### src/rtl/conv_layer_stream.sv
// Streaming 2-D convolution: raster-order pixels in, one multi-channel result per
// qualifying window out, through a 3-stage capture / MAC / shift-ReLU-saturate pipeline.
module conv_layer_stream #(
  parameter int D_WIDTH     = 8,
  parameter int Q_WIDTH     = 8,
  parameter int D_CHANNELS  = 1,
  parameter int Q_CHANNELS  = 1,
  parameter int FILTER_SIZE = 3,
  parameter int IMAGE_SIZE  = 8,
  parameter int STRIDE      = 1,
  parameter int SHIFT       = 0,
  parameter int RELU        = 0,
  localparam int NW   = Q_CHANNELS * D_CHANNELS * FILTER_SIZE * FILTER_SIZE,
  localparam int WA_W = (NW > 1) ? $clog2(NW) : 1
) (
  input  logic                            clk,
  input  logic                            rst,
  input  logic [D_WIDTH*D_CHANNELS-1:0]   in_data,
  input  logic                            in_valid,
  output logic                            in_ready,
  input  logic                            w_wr_en,
  input  logic [WA_W-1:0]                 w_wr_addr,
  input  logic [D_WIDTH-1:0]              w_wr_data,
  output logic [Q_WIDTH*Q_CHANNELS-1:0]   out_data,
  output logic                            out_valid,
  input  logic                            out_ready,
  output logic                            out_last
);

  localparam int F        = FILTER_SIZE;
  localparam int N        = IMAGE_SIZE;
  localparam int CNT_W    = (N > 1) ? $clog2(N) : 1;
  localparam int PW       = 2 * D_WIDTH;
  localparam int ACC_W    = 2 * D_WIDTH + $clog2(D_CHANNELS * F * F);
  localparam int LAST_POS = (F - 1) + ((N - F) / STRIDE) * STRIDE;

  localparam logic signed [ACC_W-1:0] Q_MAX = {{(ACC_W-Q_WIDTH+1){1'b0}}, {(Q_WIDTH-1){1'b1}}};
  localparam logic signed [ACC_W-1:0] Q_MIN = {{(ACC_W-Q_WIDTH+1){1'b1}}, {(Q_WIDTH-1){1'b0}}};

  logic [CNT_W-1:0] row, col;
  logic             stall, accept, win_hit, win_last;
  logic             s1_valid, s1_last, s2_valid, s2_last;

  logic signed [D_WIDTH-1:0] weights [NW];
  logic signed [D_WIDTH-1:0] win     [D_CHANNELS][F][F];
  logic signed [D_WIDTH-1:0] lbuf    [D_CHANNELS][F-1][N];
  logic signed [D_WIDTH-1:0] pix     [D_CHANNELS];
  logic signed [ACC_W-1:0]   sum_c   [Q_CHANNELS];
  logic signed [ACC_W-1:0]   acc     [Q_CHANNELS];
  logic signed [PW-1:0]      prod_c;
  logic signed [ACC_W-1:0]   clamp_c;
  logic [Q_WIDTH*Q_CHANNELS-1:0] result_c;

  assign stall    = out_valid && !out_ready;
  assign in_ready = !stall && !rst;
  assign accept   = in_valid && in_ready;

  // True when a row/column index lies on the stride grid of window anchors.
  function automatic logic on_grid(input logic [CNT_W-1:0] pos);
    int p;
    p = int'(pos);
    return (p >= F - 1) && (((p - (F - 1)) % STRIDE) == 0);
  endfunction

  assign win_hit  = on_grid(row) && on_grid(col);
  assign win_last = (row == CNT_W'(LAST_POS)) && (col == CNT_W'(LAST_POS));

  always_comb begin
    for (int d = 0; d < D_CHANNELS; d++) pix[d] = in_data[D_WIDTH*d +: D_WIDTH];
  end

  always_ff @(posedge clk) begin
    if (rst) begin
      row       <= '0;
      col       <= '0;
      s1_valid  <= 1'b0;
      s1_last   <= 1'b0;
      s2_valid  <= 1'b0;
      s2_last   <= 1'b0;
      out_valid <= 1'b0;
      out_last  <= 1'b0;
      out_data  <= '0;
    end else if (!stall) begin
      if (accept) begin
        if (col == CNT_W'(N - 1)) begin
          col <= '0;
          row <= (row == CNT_W'(N - 1)) ? '0 : row + 1'b1;
        end else begin
          col <= col + 1'b1;
        end
      end
      s1_valid  <= accept && win_hit;
      s1_last   <= accept && win_hit && win_last;
      s2_valid  <= s1_valid;
      s2_last   <= s1_last;
      out_valid <= s2_valid;
      if (s2_valid) begin
        out_data <= result_c;
        out_last <= s2_last;
      end
    end
  end

  // Weight writes are independent of the stream handshake, so they proceed during stalls.
  always_ff @(posedge clk) begin
    if (rst) begin
      for (int i = 0; i < NW; i++) weights[i] <= '0;
    end else if (w_wr_en && (int'(w_wr_addr) < NW)) begin
      weights[w_wr_addr] <= w_wr_data;
    end
  end

  // S1: window shifts left; new right column is the line-buffer column plus the new pixel.
  always_ff @(posedge clk) begin
    if (accept) begin
      for (int d = 0; d < D_CHANNELS; d++) begin
        for (int r = 0; r < F; r++) begin
          for (int c = 0; c < F - 1; c++) win[d][r][c] <= win[d][r][c+1];
        end
        for (int r = 0; r < F - 1; r++) win[d][r][F-1] <= lbuf[d][r][col];
        win[d][F-1][F-1] <= pix[d];
        for (int k = 0; k < F - 2; k++) lbuf[d][k][col] <= lbuf[d][k+1][col];
        lbuf[d][F-2][col] <= pix[d];
      end
    end
  end

  always_comb begin
    prod_c = '0;
    for (int q = 0; q < Q_CHANNELS; q++) begin
      sum_c[q] = '0;
      for (int d = 0; d < D_CHANNELS; d++) begin
        for (int r = 0; r < F; r++) begin
          for (int c = 0; c < F; c++) begin
            prod_c   = PW'(win[d][r][c]) * PW'(weights[(q*D_CHANNELS + d)*F*F + r*F + c]);
            sum_c[q] = sum_c[q] + ACC_W'(prod_c);
          end
        end
      end
    end
  end

  // S2: accumulator register.
  always_ff @(posedge clk) begin
    if (!stall) begin
      for (int q = 0; q < Q_CHANNELS; q++) acc[q] <= sum_c[q];
    end
  end

  // S3 combinational part: shift, optional ReLU, saturate to Q_WIDTH.
  always_comb begin
    result_c = '0;
    clamp_c  = '0;
    for (int q = 0; q < Q_CHANNELS; q++) begin
      clamp_c = acc[q] >>> SHIFT;
      if ((RELU != 0) && (clamp_c < 0)) clamp_c = '0;
      if (clamp_c > Q_MAX) clamp_c = Q_MAX;
      else if (clamp_c < Q_MIN) clamp_c = Q_MIN;
      result_c[Q_WIDTH*q +: Q_WIDTH] = clamp_c[Q_WIDTH-1:0];
    end
  end

endmodule

### config.mk
export PLATFORM = asap7
export DESIGN_NAME = conv_layer_stream
export DESIGN_NICKNAME = d
export VERILOG_FILES = /design/src/rtl/conv_layer_stream.sv
export SDC_FILE = /design/constraint.sdc
export NUM_CORES = 2
export LEC_CHECK = 0
export ABC_CLOCK_PERIOD_IN_PS = 1260
export BUFFER_PORTS_ARGS = -buffer_cell BUFx4_ASAP7_75t_R
export CAP_MARGIN = 40
export CORE_MARGIN = 1.5
export CORE_UTILIZATION = 45
export CORNER = TC
export CTS_BUF_LIST = BUFx2_ASAP7_75t_R BUFx4_ASAP7_75t_R BUFx8_ASAP7_75t_R
export DETAILED_ROUTE_END_ITERATION = 8
export PLACE_DENSITY = 0.71
export SYNTH_ARGS = -nofsm -noshare
export SYNTH_HDL_FRONTEND = slang
export SYNTH_SLANG_ARGS = --single-unit
### constraint.sdc
# times in ps, capacitances in fF
create_clock -name clk -period 1260 [get_ports clk]
set_input_delay 189 -clock clk [delete_from_list [all_inputs] [get_ports clk]]
set_output_delay 189 -clock clk [all_outputs]
set_load 1 [all_outputs]
==> run metrics <==
crit path max-delay cell type FAx1; drt drc 0; fin crit share 96.3%; width of the die 38.0 microns; FF-to-FF Start weights[3][0]; routed wl M4 1.68 mm; Die Span Y 38.0 microns; Combinational Power Share 63.9%; I/O Buffers 35; Mapped Area 553 sq um; routed wire length 12.5 mm; Layout area overhead 2.68%; Crit path top cell by count FAx1; flop2flop setup slack 47 ps; CTS root buffer BUFx8; Syn. warnings 1; Core Rows 129; sequential element share of the synthesized area 16.5%; DP Worst Slack 33.9 ps; Rel. slew slack 27.4%; pwr dens 3540 nW/um^2; post-synthesis register bit count 312; wire length on M2 4.24 mm; M3 wire length 6.34 mm; most frequent cells in the layout 1354 x INVx1, 654 x FAx1, 638 x NOR2x1; Via density 7.04; CTS Sinks 312; setup ws final 46.9 ps; placed wire-length estimate 10.3 mm; Clk pwr share 13.0%; worst reg-to-reg path cell count 33; post-route cell area 567 sq um; Post-Synthesis Cells 4972; initial drt markers 877; commonest non-fill, non-tap cell in the layout INVx1; skew final 9.61 ps; Top Ports 36; WP data arrival 1288 ps; kind of critical path flop to flop; Final nets 5583; Placed Cells 5171; first-pass GRT wire length 19.2 mm; Final ANT Viol Nets 0; setup_tns 0 ps; Initial DRT Pass Iterations 4; Critical Path RT 1335 ps; core box area 1220 sq um; Main synth FF type DFFHQNx1; status complete, no violations; fin util 46.6%; average size of a mapped cell 0.111 sq um; min cycle time layout 1213 ps; htree depth 2; grt ovf 0; final hold vios 0; P_sw 0.862 mW; crit path capture type flop; Synthesized Nets 5651; die footprint 1450 sq um; max frequency 824 MHz; CTS buffer count 42; Pleak 549 nW; Finish-stage setup viols 0; Critical path origin weights[3][0]; DR WL/cell 2.38 microns; Slew Limit Fails 0; Clk Latency, worst-skew pair 96 ps; crit-path max cell delay 75 ps; RSZ-0062 raised after global routing false; Worst Path Max Fanout 9; post-CTS sizing 0; Max-Cap Viols 0; initial core utilization 45.3%; switching part of the total 42.9%; worst-margin pin slew 232 ps; vias post-DR 37000; end of the worst register-to-register path acc[0][18]; worst vdd ir 0.00509 V; Reg clk slew, reported paths 15 ps; vias in the first global route 34500; Post-Layout Cell Count 5255; Int Pwr 1.15 mW; Antenna diodes 0; global-route usage over all layers 10.6%; end of the critical path acc[0][18]; register share of total power 23.1%; Max Root-Sink Buffers 3; pin count of the biggest net entering global routing 97; CTS tree done; share of layout cells above drive strength 1 23.3%; post-synth cell types 44; GPL Wtd Cong 0.628; crit start category flop; Hold WC Path Type flop to flop; ys async rst share 0%; placed inst area 556 sq um
-- registers in the layout, summed over array words and instances (netlist names), 3 cells and up --
register,flops
out_data,8
win,72
weights,72
acc,20
col,3
lbuf,128
row,3
-- logic make-up after synthesis --
kind of cell | after synthesis | synth area share [%]
AOI/OAI and AO/OA | 639 | 11.9
xor gates and xnor gates | 353 | 10.3
adders and majority gates | 710 | 25.5
buffers and inverters | 1644 | 14.6
DFF | 312 | 16.5
and+or+nand+nor | 1314 | 21.2
-- critical path: cells and delay by family (launching register included) --
family | cells | cell delay (ps)
AO/OA/AOI/OAI | 5 | 121
XOR/XNOR | 1 | 39
adder cells (fa/ha/maj) | 14 | 643
buffers and inverters | 11 | 259
flip-flops | 1 | 71
AND/OR/NAND/NOR | 2 | 56
-- through the flow --
stage	total power, mW	hold WS, ps
after floorplan	1.60	61.9
after global placement	1.70	64.9
final	2.01	64.6
after detailed placement	1.72	65.1
after global routing	2.08	66.4
after CTS	1.97	63.9
-- worst min path at each step --
| stage | from | endpoint | depth (start not counted) |
|---|---|---|---|
| detailed placement | lbuf[0][68] | lbuf[0][68] | 2 |
| global route | s2_valid | out_valid | 1 |
| CTS | s2_valid | out_valid | 1 |
| finish | s2_valid | out_valid | 1 |
| global placement | lbuf[0][0] | lbuf[0][0] | 2 |
| floorplan | s2_valid | out_valid | 1 |
-- repair_timing --
action	4_1_cts	5_1_grt
endpoints found under the setup margin	0	2
hold buffers	0	0
setup buffers	0	12
-- Yosys cell counts (65+ instances only) --
cell type,count,area [sq um]
AND2x2,171,15.0
NOR2x1,638,55.8
INVx1,1354,59.2
DFFHQNx1,312,91.0
FAx1,654,133
OAI21x1,65,7.58
OA21x2,128,13.1
XNOR2x2,239,38.3
AO21x1,284,24.8
OA211x2,75,8.75
OR3x1,146,12.8
BUFx2,272,19.8
NAND2x1,140,12.2
XOR2x2,111,17.8
OR2x2,107,9.36
-- power by group through the flow --
stage          Sequential, mW  Combinational (mW)  Clock [mW]
2_1_floorplan           0.432                1.17           0
3_3_place_gp            0.471                1.23           0
3_5_place_dp            0.472                1.25           0
4_1_cts                 0.463                1.25       0.264
5_1_grt                 0.467                1.34       0.275
6_report                0.464                1.28       0.261
-- layout make-up --
class                   count  area, sq um
repair buffers            175         16.2
multi-input cells        3016          381
flip-flops and latches    312         91.0
inverters                1357         59.4
clock buffers              62         9.42
well taps                 323         9.42
clock inverters            10         1.24
fillers                  6056          651
-- routing by layer --
layer / track usage, % / vias up / share of wire (%)
M1: - / 13000 / -
M2: 24.8 / 21300 / 34
M3: 21.9 / 2467 / 51
M4: 3.03 / 169 / 13
M5: 1.50 / 8 / 1.9
M6: 0 / 0 / 0.0080
M7: 0 / - / 0
Power figures use the tool's default switching activity.
